`config.mk`:
```
export PLATFORM = ihp-sg13g2
export DESIGN_NAME = trace_capture_ctrl_flat
export DESIGN_NICKNAME = d
export VERILOG_FILES = /design/src/rtl/trace_capture_pkg.sv /design/src/rtl/trace_capture_ctrl_if.sv /design/src/rtl/trace_nibble_packer.sv /design/src/rtl/trace_capture_ctrl.sv /design/src/flat_wrapper.sv
export SDC_FILE = /design/constraint.sdc
export NUM_CORES = 1
export LEC_CHECK = 0
export BUFFER_PORTS_ARGS = -buffer_cell sg13g2_buf_2
export CORE_ASPECT_RATIO = 0.75
export CORE_UTILIZATION = 57
export DETAILED_ROUTE_END_ITERATION = 12
export PLACE_DENSITY = 0.9
export SYNTH_ARGS = -nofsm -noshare
export SYNTH_HDL_FRONTEND = slang
export SYNTH_SLANG_ARGS = --single-unit
```
`constraint.sdc`:
```
create_clock -name target_clk -period 2.1 [get_ports target_clk]
set_input_delay 0.315 -clock target_clk [delete_from_list [all_inputs] [get_ports target_clk]]
set_output_delay 0.315 -clock target_clk [all_outputs]
set_load 0.02 [all_outputs]
```
`src/rtl/trace_capture_pkg.sv`:
```
// rtl/trace_capture_pkg.sv - state encoding and default widths for the trace capture controller
package trace_capture_pkg;

  typedef enum logic [1:0] {
    ST_IDLE    = 2'd0,
    ST_ARMED   = 2'd1,
    ST_CAPTURE = 2'd2,
    ST_DONE    = 2'd3
  } capture_state_e;

  localparam int COUNT_WIDTH_DEF = 16;
  localparam int LAT_WIDTH_DEF   = 32;

endpackage

```
`src/rtl/trace_capture_ctrl_if.sv`:
```
// rtl/trace_capture_ctrl_if.sv - capture FIFO write port between the controller and the FIFO
interface trace_capture_ctrl_if;

  logic       fifo_wr;
  logic [7:0] fifo_data;
  logic       fifo_full;

  modport master (
    output fifo_wr,
    output fifo_data,
    input  fifo_full
  );

  modport slave (
    input  fifo_wr,
    input  fifo_data,
    output fifo_full
  );

endinterface

```
`src/rtl/trace_nibble_packer.sv`:
```
// rtl/trace_nibble_packer.sv - pairs TRACEDATA nibbles into bytes, first nibble in the low half
module trace_nibble_packer
  import trace_capture_pkg::*;
(
  input  logic       target_clk,
  input  logic       reset,
  input  logic       enable,
  input  logic       clear,
  input  logic [3:0] trace_data,
  output logic       byte_valid,
  output logic [7:0] byte_data
);

  logic       phase;
  logic [3:0] low_nibble;

  always_ff @(posedge target_clk or negedge reset) begin
    if (!reset) begin
      phase      <= 1'b0;
      low_nibble <= 4'h0;
    end else if (clear) begin
      phase <= 1'b0;
    end else if (enable) begin
      if (!phase)
        low_nibble <= trace_data;
      phase <= ~phase;
    end
  end

  // The byte is complete on the edge that samples the high nibble.
  assign byte_valid = enable & phase & ~clear;
  assign byte_data  = {trace_data, low_nibble};

endmodule

```
`src/rtl/trace_capture_ctrl.sv`:
```
// rtl/trace_capture_ctrl.sv - arms on request, starts on trigger edge, packs and writes trace bytes
module trace_capture_ctrl
  import trace_capture_pkg::*;
#(
  parameter int pCOUNT_WIDTH = COUNT_WIDTH_DEF,
  parameter int pLAT_WIDTH   = LAT_WIDTH_DEF
) (
  input  logic                    target_clk,
  input  logic                    reset,
  input  logic                    arm,
  input  logic                    abort,
  input  logic                    trigger,
  input  logic [pCOUNT_WIDTH-1:0] capture_len,
  input  logic [3:0]              trace_data,
  trace_capture_ctrl_if.master    fifo,
  output logic [1:0]              state,
  output logic                    done,
  output logic                    overflow,
  output logic [pCOUNT_WIDTH-1:0] byte_count,
  output logic [pLAT_WIDTH-1:0]   trig_latency
);

  localparam logic [1:0] S_IDLE    = ST_IDLE;
  localparam logic [1:0] S_ARMED   = ST_ARMED;
  localparam logic [1:0] S_CAPTURE = ST_CAPTURE;
  localparam logic [1:0] S_DONE    = ST_DONE;

  localparam logic [pCOUNT_WIDTH-1:0] COUNT_ONE = pCOUNT_WIDTH'(1);
  localparam logic [pLAT_WIDTH-1:0]   LAT_ONE   = pLAT_WIDTH'(1);

  logic                    trigger_q;
  logic                    trig_edge;
  logic [pCOUNT_WIDTH-1:0] len_r;
  logic [pCOUNT_WIDTH-1:0] next_count;
  logic                    pack_en;
  logic                    pack_clr;
  logic                    byte_valid;
  logic [7:0]              byte_data;

  assign trig_edge  = trigger & ~trigger_q;
  assign next_count = byte_count + COUNT_ONE;
  assign pack_en    = (state == S_CAPTURE) & ~abort;
  // Outside CAPTURE the packer is held at phase 0 so capture always starts on a low nibble.
  assign pack_clr   = abort | (state != S_CAPTURE);

  trace_nibble_packer u_packer (
    .target_clk (target_clk),
    .reset      (reset),
    .enable     (pack_en),
    .clear      (pack_clr),
    .trace_data (trace_data),
    .byte_valid (byte_valid),
    .byte_data  (byte_data)
  );

  always_ff @(posedge target_clk or negedge reset) begin
    if (!reset) begin
      state          <= S_IDLE;
      trigger_q      <= 1'b0;
      len_r          <= '0;
      byte_count     <= '0;
      overflow       <= 1'b0;
      trig_latency   <= '0;
      done           <= 1'b0;
      fifo.fifo_wr   <= 1'b0;
      fifo.fifo_data <= 8'h00;
    end else begin
      trigger_q    <= trigger;
      fifo.fifo_wr <= 1'b0;
      done         <= 1'b0;
      if (abort) begin
        state <= S_IDLE;
      end else begin
        case (state)
          S_IDLE, S_DONE: begin
            if (arm) begin
              len_r        <= capture_len;
              byte_count   <= '0;
              overflow     <= 1'b0;
              trig_latency <= '0;
              if (capture_len == '0) begin
                state <= S_DONE;
                done  <= 1'b1;
              end else begin
                state <= S_ARMED;
              end
            end
          end
          S_ARMED: begin
            if (trig_latency != '1)
              trig_latency <= trig_latency + LAT_ONE;
            if (trig_edge)
              state <= S_CAPTURE;
          end
          S_CAPTURE: begin
            if (byte_valid) begin
              byte_count <= next_count;
              if (!fifo.fifo_full) begin
                fifo.fifo_wr   <= 1'b1;
                fifo.fifo_data <= byte_data;
              end else begin
                overflow <= 1'b1;
              end
              if (next_count == len_r) begin
                state <= S_DONE;
                done  <= 1'b1;
              end
            end
          end
        endcase
      end
    end
  end

endmodule

```
`src/flat_wrapper.sv`:
```
// flat-port wrapper written by rule: the top's interface ports become plain ports
module trace_capture_ctrl_flat import trace_capture_pkg::*;
#(
  parameter int pCOUNT_WIDTH = COUNT_WIDTH_DEF,
  parameter int pLAT_WIDTH   = LAT_WIDTH_DEF
)
  (target_clk, reset, arm, abort, trigger, capture_len, trace_data, state, done, overflow, byte_count, trig_latency, fifo_fifo_wr, fifo_fifo_data, fifo_fifo_full);
  trace_capture_ctrl_if fifo_i ();
  input  logic target_clk;
  input  logic reset;
  input  logic arm;
  input  logic abort;
  input  logic trigger;
  input  logic [pCOUNT_WIDTH-1:0] capture_len;
  input  logic [3:0] trace_data;
  output logic [1:0] state;
  output logic done;
  output logic overflow;
  output logic [pCOUNT_WIDTH-1:0] byte_count;
  output logic [pLAT_WIDTH-1:0] trig_latency;
  output wire logic [$bits(fifo_i.fifo_wr)-1:0] fifo_fifo_wr;
  output wire logic [$bits(fifo_i.fifo_data)-1:0] fifo_fifo_data;
  input wire logic [$bits(fifo_i.fifo_full)-1:0] fifo_fifo_full;
  assign fifo_fifo_wr = fifo_i.fifo_wr;
  assign fifo_fifo_data = fifo_i.fifo_data;
  assign fifo_i.fifo_full = fifo_fifo_full;
  trace_capture_ctrl #(.pCOUNT_WIDTH(pCOUNT_WIDTH), .pLAT_WIDTH(pLAT_WIDTH)) u_core (.target_clk(target_clk), .reset(reset), .arm(arm), .abort(abort), .trigger(trigger), .capture_len(capture_len), .trace_data(trace_data), .fifo(fifo_i), .state(state), .done(done), .overflow(overflow), .byte_count(byte_count), .trig_latency(trig_latency));
endmodule
```
After elaboration in Yosys (flattened, before gate mapping)
Index checks and enable logic that the tools add are counted.
{"block": "totals", "ff_bits": 83, "out_inout_bits": 61}
{"block": "classes", "add_sub_neg": 2, "n_eq_ne": 14, "mux": 29, "bitwise": 10, "n_reduce_logical": 13}
{"op": "32-bit two-way mux", "n": 2}
{"op": "32-bit one-hot mux with 2 select lines", "n": 1}
{"op": "32-bit by 1-bit adder with 32-bit output, second input constant", "n": 1}
{"op": "16-bit two-way mux", "n": 2}
{"op": "32-bit inequality test, second input constant", "n": 1}
{"op": "16-bit one-hot mux with 2 select lines", "n": 1}
{"op": "16-bit by 1-bit adder with 16-bit output, second input constant", "n": 1}
{"op": "16-bit == test", "n": 1}
{"op": "16-bit logical NOT", "n": 1}
{"op": "4-bit AND reduction", "n": 4}
{"op": "1-bit two-way mux", "n": 14}
{"op": "2-bit two-way mux", "n": 6}
{"op": "2-bit inequality test, second input constant", "n": 3}
{"op": "3-bit by 2-bit inequality test with 1-bit output, second input constant", "n": 2}
{"op": "3-bit inequality test, second input constant", "n": 2}
{"op": "2-bit one-hot mux with 3 select lines", "n": 1}
{"op": "3-bit AND reduction", "n": 2}
{"op": "2-bit nonzero test", "n": 3}
{"op": "1-bit NOT", "n": 5}
{"op": "5-bit AND reduction", "n": 1}
{"op": "1-bit bitwise AND", "n": 4}
{"op": "2-bit == test, second input constant", "n": 2}
{"op": "2-bit by 1-bit inequality test with 1-bit output, second input constant", "n": 2}
{"op": "1-bit one-hot mux with 2 select lines", "n": 2}
{"op": "other kinds (4)", "n": 4}

Logic depth before layout (Yosys ltp)
Gate-level depths: netlist (run 1).
{"block": "logic_depth", "ltp_word": 7, "mapped_depth": 9, "ltp_nobuf": 6}

Hierarchy
A second synthesis (run 1) with hierarchy kept.
{"block": "unflattened", "cells_unflattened": 499, "hier_area_um2": 8306.2}
{"mod": "trace_capture_ctrl", "n_inst": 1, "cells_each": 480, "area_per_inst_um2": 7896.2, "seq_area_each_um2": 3821.1}
{"mod": "trace_nibble_packer", "n_inst": 1, "cells_each": 19, "area_per_inst_um2": 410.1, "seq_area_each_um2": 244.9}

Worst setup path before layout (run 1)
Ideal clock, no wire load.
{"block": "synth_path", "kind": "register to register", "startpoint": "register u_core.byte_count[0]", "endpoint": "register u_core.state[0]", "t_arrival_ns": 1.400, "slack_ns": 0.562, "stages_incl_launch_ff": 9, "path_buffers": 2, "synth_period_minus_slack_ns": 1.538, "cell_sequence": "dfrbpq_1 -> buf_2 -> nand4_1 -> buf_2 -> nor4_1 -> mux2_1 -> a22oi_1 -> nand4_1 -> a221oi_1"}
{"block": "synth_between", "elab_chain_cells": 4}
{"element": "start: declaration", "line": "trace_capture_ctrl.sv:19", "rtl": "output logic [pCOUNT_WIDTH-1:0] byte_count,"}
{"element": "start signal: assignment", "line": "trace_capture_ctrl.sv:97", "rtl": "byte_count <= next_count;"}
{"element": "16-bit by 1-bit adder with 16-bit output", "line": "trace_capture_ctrl.sv:41", "rtl": "assign next_count = byte_count + COUNT_ONE;"}
{"element": "16-bit == test", "line": "trace_capture_ctrl.sv:104", "rtl": "if (next_count == len_r) begin"}
{"element": "3-bit inequality test (no line)"}
{"element": "4-bit AND reduction (no line)"}
{"element": "end signal: assignment", "line": "trace_capture_ctrl.sv:58", "rtl": "state <= S_IDLE;"}
{"element": "end signal: assignment", "line": "trace_capture_ctrl.sv:72", "rtl": "state <= S_IDLE;"}
{"element": "end signal: assignment", "line": "trace_capture_ctrl.sv:105", "rtl": "state <= S_DONE;"}
{"element": "end: declaration", "line": "trace_capture_ctrl.sv:16", "rtl": "output logic [1:0] state,"}
Every way passes these cells.
A chain may end at the register's enable or synchronous reset.

Final worst setup path (run 1)
{"block": "layout_path", "startpoint": "register u_core.byte_count[9]", "endpoint": "register u_core.state[0]"}
Same word-level chain as after synthesis.

==> out/metrics.cfg, run 1 <==
[run_status]
status=finished, violations left
violations=max-fanout violations

[critical_path]
worst-endpoint-required_ns=2.25
cp_cell_sequence=nand4_1, nor4_1, mux2_1, a22oi_1, nand4_1, a221oi_1
crit_path_frequent_cell=nand4_1
critical_path.startpoint=u_core.byte_count[9]$_DFFE_PN0P_
endpoint_kind=flop
worstPathMaxFanout=6
crit_slowest_cell=nor4_1
critical_path.top_delay_family=simple AND/OR/NAND/NOR gates
startpoint_type=flop
r2r_start=u_core.byte_count[9]$_DFFE_PN0P_
crit_arrival_ns=1.98
worst-path-buf-inv=0
cpPeakStageDelay_ns=0.42
worstSetupPathType=reg2reg

[clock_tree]
hold_buffers=0
cts_tree=built
cts_setup_buffers=0
cts_buffer_depth=2
htree_levels=4
cts_root_buffer=buf_8
clk_pin_slew_ns=0.03
clkSinkCount=83
cts_resized=0
cts_buffers=17
clk_latency_ns=0.30

[power]
combPwrFrac_pct=12.7
power.density_mw_per_mm2=483.5
p_switching_mw=0.9936
p_seq_share_pct=52.8
ir_drop_mv=10.33
p_sw_share_pct=20.41
p_leak_nw=341.0
clockPowerShare_pct=34.5
power.internal_mw=3.873

[sta]
setup_viol=0
period_share_pct=87.31
setup_tns_ns=0
slew_violations=0
drv_fanout=1
hold_slack_ns=0.1289
tightest_slew_ns=0.4484
slew_headroom_pct=82.12
max_clock_freq_ghz=0.5454
rsz0062_at_grt=no
hold_viol_final=0
fin_skew_ns=0.004488
finalCriticalPeriod_ns=1.834

[global_routing]
grt_first_pass_wirelength_um=29640
grt_pass1_vias=4284
grt-ovfl-total=0
antenna_found_initial=0
grt_max_degree=17
grtUsageTotal_pct=10.52

[job]
maxCapViolations=0

[drt]
drc=0
top_layer=Metal5
wirelength_um=19140
metal4_length_um=1288
metal2Wirelength_um=9289
routed_via_density=7.045
final_antenna_net_count=0
drtIter0Drc=436
vias=4403
wl_metal3_um=8504
wl_per_cell_um=30.63
first_pass_iters=4

[cells_and_area]
drive_above_1_share_pct=17.76
layout_common_cells=buf_2, dfrbpq_1, o21ai_1
nFillCells=642
insertedDiodeCount=0
final_nets=640
final_cells=625
area_delta_synth_final_pct=18.32
utilization_pct=70.13
final_common_cell=buf_2

[synth]
syn_area_per_cell_sq_um=16.81
synth_warnings=1
postSynthRegisterBits=83
syn_nets=532
ys_seq_area_share_pct=47.79
synth_cell_type_count=31
synth_cells=506
syn_area_sq_mm=0.008508
synth_area_leaders=dfrbpq_1, mux2_1, o21ai_1
ys.flop_type=dfrbpq_1
yosysTopAreaCell=dfrbpq_1
yosys.area.top_type_share_pct=47.79

[placement]
gp_congestion=0.5114
port_buffers=86
dpl.hpwl_um=14400
place_inst=595

[die]
core_sq_mm=0.01435
die_area_sq_mm=0.02479
start_util_pct=59.27
die_w_um=176.1
core.rowCount=27
die_height_um=140.8
taps=0
io_pins=87

[worst_hold_path]
hp-class=in2reg
hold_start=trigger

per-layer routing:
layer / vias up / track usage [%]
Metal1: 2110 / -
Metal2: 2036 / 27.40
Metal3: 245 / 15.63
Metal4: 12 / 0.5559
Metal5: - / 0
cells in the mapped netlist, types with 13 or more instances:
master    count
dfrbpq_1     83
o21ai_1      55
mux2_1       37
nand2_1      32
nand3_1      30
a21oi_1      27
nor2_1       27
buf_1        25
a21o_1       17
nor4_1       17
nand2b_1     16
nand4_1      15
nor3_1       14
inv_1        13
cell families (layout without fill, tap and decap cells):
family | after synthesis | in the layout | synth area share [%]
xor+xnor | 15 | 15 | 2.559
mux | 37 | 37 | 7.891
flops | 83 | 83 | 47.79
buf+inv | 54 | 173 | 5.140
simple gates | 209 | 209 | 24.01
compound gates | 108 | 108 | 12.60
area by class of cell:
type	instances	area (sq um)	share of cell area, %
Sequential cell	83	4066	40.39
Multi-Input combinational cell	369	4004	39.78
Timing Repair Buffer	130	1105	10.98
Clock buffer	17	749.3	7.444
Clock inverter	13	70.76	0.7030
Inverter	13	70.76	0.7030
through the flow:
stage	power [mW]	cell area, sq um	worst slack (ns)
2_1_floorplan	2.951	8508	0.5621
3_3_place_gp	3.144	9246	0.4240
3_5_place_dp	3.188	9246	0.3235
4_1_cts	4.871	10070	0.3118
5_1_grt	5.010	10070	0.1621
6_report	4.867	10070	0.2665
power groups by stage:
stage          combinational [mW]  clock, mW  sequential (mW)
2_1_floorplan               0.361          0             2.59
3_3_place_gp                0.576          0             2.57
3_5_place_dp                0.603          0             2.58
4_1_cts                     0.612       1.69             2.57
5_1_grt                     0.668       1.75             2.59
6_report                    0.616       1.68             2.57
worst paths after layout:
kind                                                        to  slack (ns)  depth (start not counted)
setup / recovery                   u_core.state[0]$_DFFE_PN0P_        0.27                          6
setup reg to reg                   u_core.state[0]$_DFFE_PN0P_        0.27                          6
hold / removal                      u_core.trigger_q$_DFF_PN0_        0.13                          1
max in group asynchronous                u_core.done$_DFF_PN0_        1.29                          3
min in group asynchronous  u_core.trig_latency[21]$_DFFE_PN0P_        0.22                          1
hold reg to reg                    u_core.overflow$_DFFE_PN0P_        0.31                          2
flip-flops by register name, summed over array words and instances, names as in the netlist:
| signal | cells |
|---|---|
| u_core.state | 2 |
| u_core.done | 1 |
| u_core.u_packer.low_nibble | 4 |
| u_core.u_packer.phase | 1 |
| u_core.overflow | 1 |
| u_core.fifo.fifo_data | 8 |
| u_core.fifo.fifo_wr | 1 |
| u_core.trigger_q | 1 |
| u_core.byte_count | 16 |
| u_core.len_r | 16 |
| u_core.trig_latency | 32 |
(Power assumes the default switching activity.)
==> inputs of run 2 (changes only) <==
--- a/config.mk
+++ b/config.mk
@@ -7,9 +7,11 @@
 export LEC_CHECK = 0
 export BUFFER_PORTS_ARGS = -buffer_cell sg13g2_buf_2
 export CORE_ASPECT_RATIO = 0.75
-export CORE_UTILIZATION = 57
+export CORE_MARGIN = 35
+export CORE_UTILIZATION = 58
+export CTS_BUF_LIST = sg13g2_buf_8
 export DETAILED_ROUTE_END_ITERATION = 12
-export PLACE_DENSITY = 0.9
+export PLACE_DENSITY = 0.91
 export SYNTH_ARGS = -nofsm -noshare
 export SYNTH_HDL_FRONTEND = slang
 export SYNTH_SLANG_ARGS = --single-unit
==> run 2 against run 1 <==
Compared with the run above:
- the run still ends with max-fanout violations unresolved
- die area increased by 48%
- flip-flop and latch count is the same
- critical path depth up 1
- via count rose by 0.45%
- clock power fell by 38%
- fmax is 1.3% lower
- combinational power rose by 2%
- first-iteration DRC count is 40% lower
- worst hold slack gained 0.056 ns
- cell area shrank 3.3%
- largest cell class unchanged
==> out/metrics.cfg, run 2 (synthesis results as in run 1) <==
[die]
taps=0  ; unchanged
die_area_sq_mm=0.03670  ; was 0.02479 sq mm
start_util_pct=59.68  ; was 59.27%
core.rowCount=27  ; unchanged
core_sq_mm=0.01426  ; was 0.01435 sq mm
die_height_um=174.9  ; was 140.8 um
io_pins=87  ; unchanged
die_w_um=209.9  ; was 176.1 um

[cells_and_area]
final_cells=628  ; was 625
largest_reg_flops=32  ; unchanged
area_delta_synth_final_pct=14.42  ; was 18.32%
top_regs=u_core.trig_latency: 32 flops, u_core.byte_count: 16 flops, u_core.len_r: 16 flops  ; unchanged
insertedDiodeCount=0  ; unchanged
final_area_sq_mm=0.009734  ; was 0.01007 sq mm
drive_above_1_share_pct=17.20  ; was 17.76%
seqCellArea_sq_mm=0.004066  ; unchanged
layout_common_cells=buf_2, dfrbpq_1, o21ai_1  ; unchanged
max_flop_register=u_core.trig_latency  ; unchanged
final_common_cell=buf_2  ; unchanged
multi_input_area_sq_mm=0.004004  ; unchanged
nFillCells=655  ; was 642
final_nets=643  ; was 640

[drt]
drtIter0Drc=260  ; was 436
first_pass_iters=5  ; was 4
final_antenna_net_count=0  ; unchanged
routed_via_density=7.043  ; was 7.045
vias=4423  ; was 4403
wirelength_um=20550  ; was 19140 um
wl_per_cell_um=32.71  ; was 30.63 um
drc=0  ; unchanged

[critical_path]
endpoint_kind=flop  ; unchanged
r2r_start=u_core.trig_latency[0]$_DFFE_PN0P_  ; was u_core.byte_count[9]$_DFFE_PN0P_
worstPathMaxFanout=8  ; was 6
timing.rr.end=u_core.trig_latency[28]$_DFFE_PN0P_  ; was u_core.state[0]$_DFFE_PN0P_
startpoint_type=flop  ; unchanged
worstSetupPathType=reg2reg  ; unchanged
crit_arrival_ns=1.97  ; was 1.98 ns
worst-endpoint-required_ns=2.21  ; was 2.25 ns
r2r_setup_slack_ns=0.24  ; was 0.27 ns
critical_path.startpoint=u_core.trig_latency[0]$_DFFE_PN0P_  ; was u_core.byte_count[9]$_DFFE_PN0P_
ff2ff_path_depth=7  ; was 6
worstSetupEndpoint=u_core.trig_latency[28]$_DFFE_PN0P_  ; was u_core.state[0]$_DFFE_PN0P_

[clock_tree]
cts_tree=built  ; unchanged
cts_resized=0  ; unchanged
cts_buffer_depth=2  ; unchanged
clkSinkCount=83  ; unchanged
clk_latency_ns=0.23  ; was 0.30 ns
hold_buffers=0  ; unchanged
cts_root_buffer=buf_8  ; unchanged
clk_pin_slew_ns=0.03  ; about the same
cts_setup_buffers=0  ; unchanged
htree_levels=4  ; unchanged
cts_buffers=17  ; unchanged

[global_routing]
grt_pass1_vias=4218  ; was 4284
grtUsageTotal_pct=7.363  ; was 10.52%
antenna_found_initial=0  ; unchanged
grt_max_degree=17  ; unchanged
grt_first_pass_wirelength_um=30960  ; was 29640 um
grt-ovfl-total=0  ; unchanged

[sta]
drv_fanout=1  ; unchanged
finalCriticalPeriod_ns=1.858  ; was 1.834 ns
tightest_slew_ns=0.4206  ; was 0.4484 ns
setup_tns_ns=0  ; unchanged
period_share_pct=88.47  ; was 87.31%
setup_viol=0  ; unchanged
max_clock_freq_ghz=0.5382  ; was 0.5454 GHz
fin_skew_ns=0.005297  ; was 0.004488 ns
slew_headroom_pct=83.22  ; was 82.12%
hold_viol_final=0  ; unchanged
slew_violations=0  ; unchanged
rsz0062_at_grt=no  ; unchanged

[placement]
gp_congestion=0.5365  ; was 0.5114
place_inst=598  ; was 595
dpl-instance-area_sq_mm=0.009263  ; was 0.009246 sq mm
port_buffers=86  ; unchanged
dpl.hpwl_um=16150  ; was 14400 um

[power]
ir_drop_mv=5.349  ; was 10.33 mV
p_leak_nw=343.5  ; was 341.0 nW
power.density_mw_per_mm2=435.6  ; was 483.5 mW/mm^2

[run_status]
status=finished, violations left  ; unchanged
violations=max-fanout violations  ; unchanged

[worst_hold_path]
hp-class=in2reg  ; unchanged

[job]
maxCapViolations=0  ; unchanged

==> run 2: worst min path at each step <==
stage                                               from                                   end  slack, ns  depth (start not counted)
2_1_floorplan  u_core.u_packer.low_nibble[0]$_DFFE_PN0P_  u_core.fifo.fifo_data[0]$_DFFE_PN0P_       0.30                          1
3_3_place_gp                 u_core.overflow$_DFFE_PN0P_           u_core.overflow$_DFFE_PN0P_       0.27                          2
3_5_place_dp                 u_core.overflow$_DFFE_PN0P_           u_core.overflow$_DFFE_PN0P_       0.28                          2
4_1_cts                                          trigger            u_core.trigger_q$_DFF_PN0_       0.17                          1
5_1_grt                                          trigger            u_core.trigger_q$_DFF_PN0_       0.16                          1
6_report                                         trigger            u_core.trigger_q$_DFF_PN0_       0.19                          1
==> run 2: where the power goes <==
part,switching [mW],total (mW),internal [mW]
clock network,0.432,1.04,0.608
registers,0.135,2.57,2.43
logic,0.350,0.631,0.281
==> run 2: layout make-up <==
cell class | instances | area share (%)
clock buffers | 17 | 4.119
clock inverters | 13 | 0.7269
inverters | 13 | 0.7269
multi-input cells | 369 | 41.14
flip-flops and latches | 83 | 41.77
repair buffers | 133 | 11.52
==> run 2: routing by layer <==
| metal | wire, um | part of all wire, % | track usage [%] |
|---|---|---|---|
| Metal2 | 10100 | 49 | 17.81 |
| Metal4 | 1079 | 5.3 | 0.3051 |
| Metal3 | 9316 | 45 | 11.98 |
| Metal5 | 50 | 0.24 | 0 |
==> run 2: metrics by stage <==
stage | util, % | power (mW) | hold slack [ns] | setup slack (ns)
floorplan | - | 2.951 | 0.2989 | 0.5621
global placement | 64.97 | 3.167 | 0.2718 | 0.4826
detailed placement | 64.97 | 3.207 | 0.2794 | 0.3188
CTS | 68.28 | 4.252 | 0.1699 | 0.2851
global route | 68.28 | 4.388 | 0.1551 | 0.1326
finish | 68.28 | 4.240 | 0.1852 | 0.2421
==> run 2: critical path, cell delays in order (launching register included) <==
cell      delay, ns
dfrbpq_1       0.24
and3_1         0.22
nand4_1        0.34
buf_1          0.23
nor4_2         0.23
nand3_1        0.19
a21o_1         0.17
a21o_1         0.12
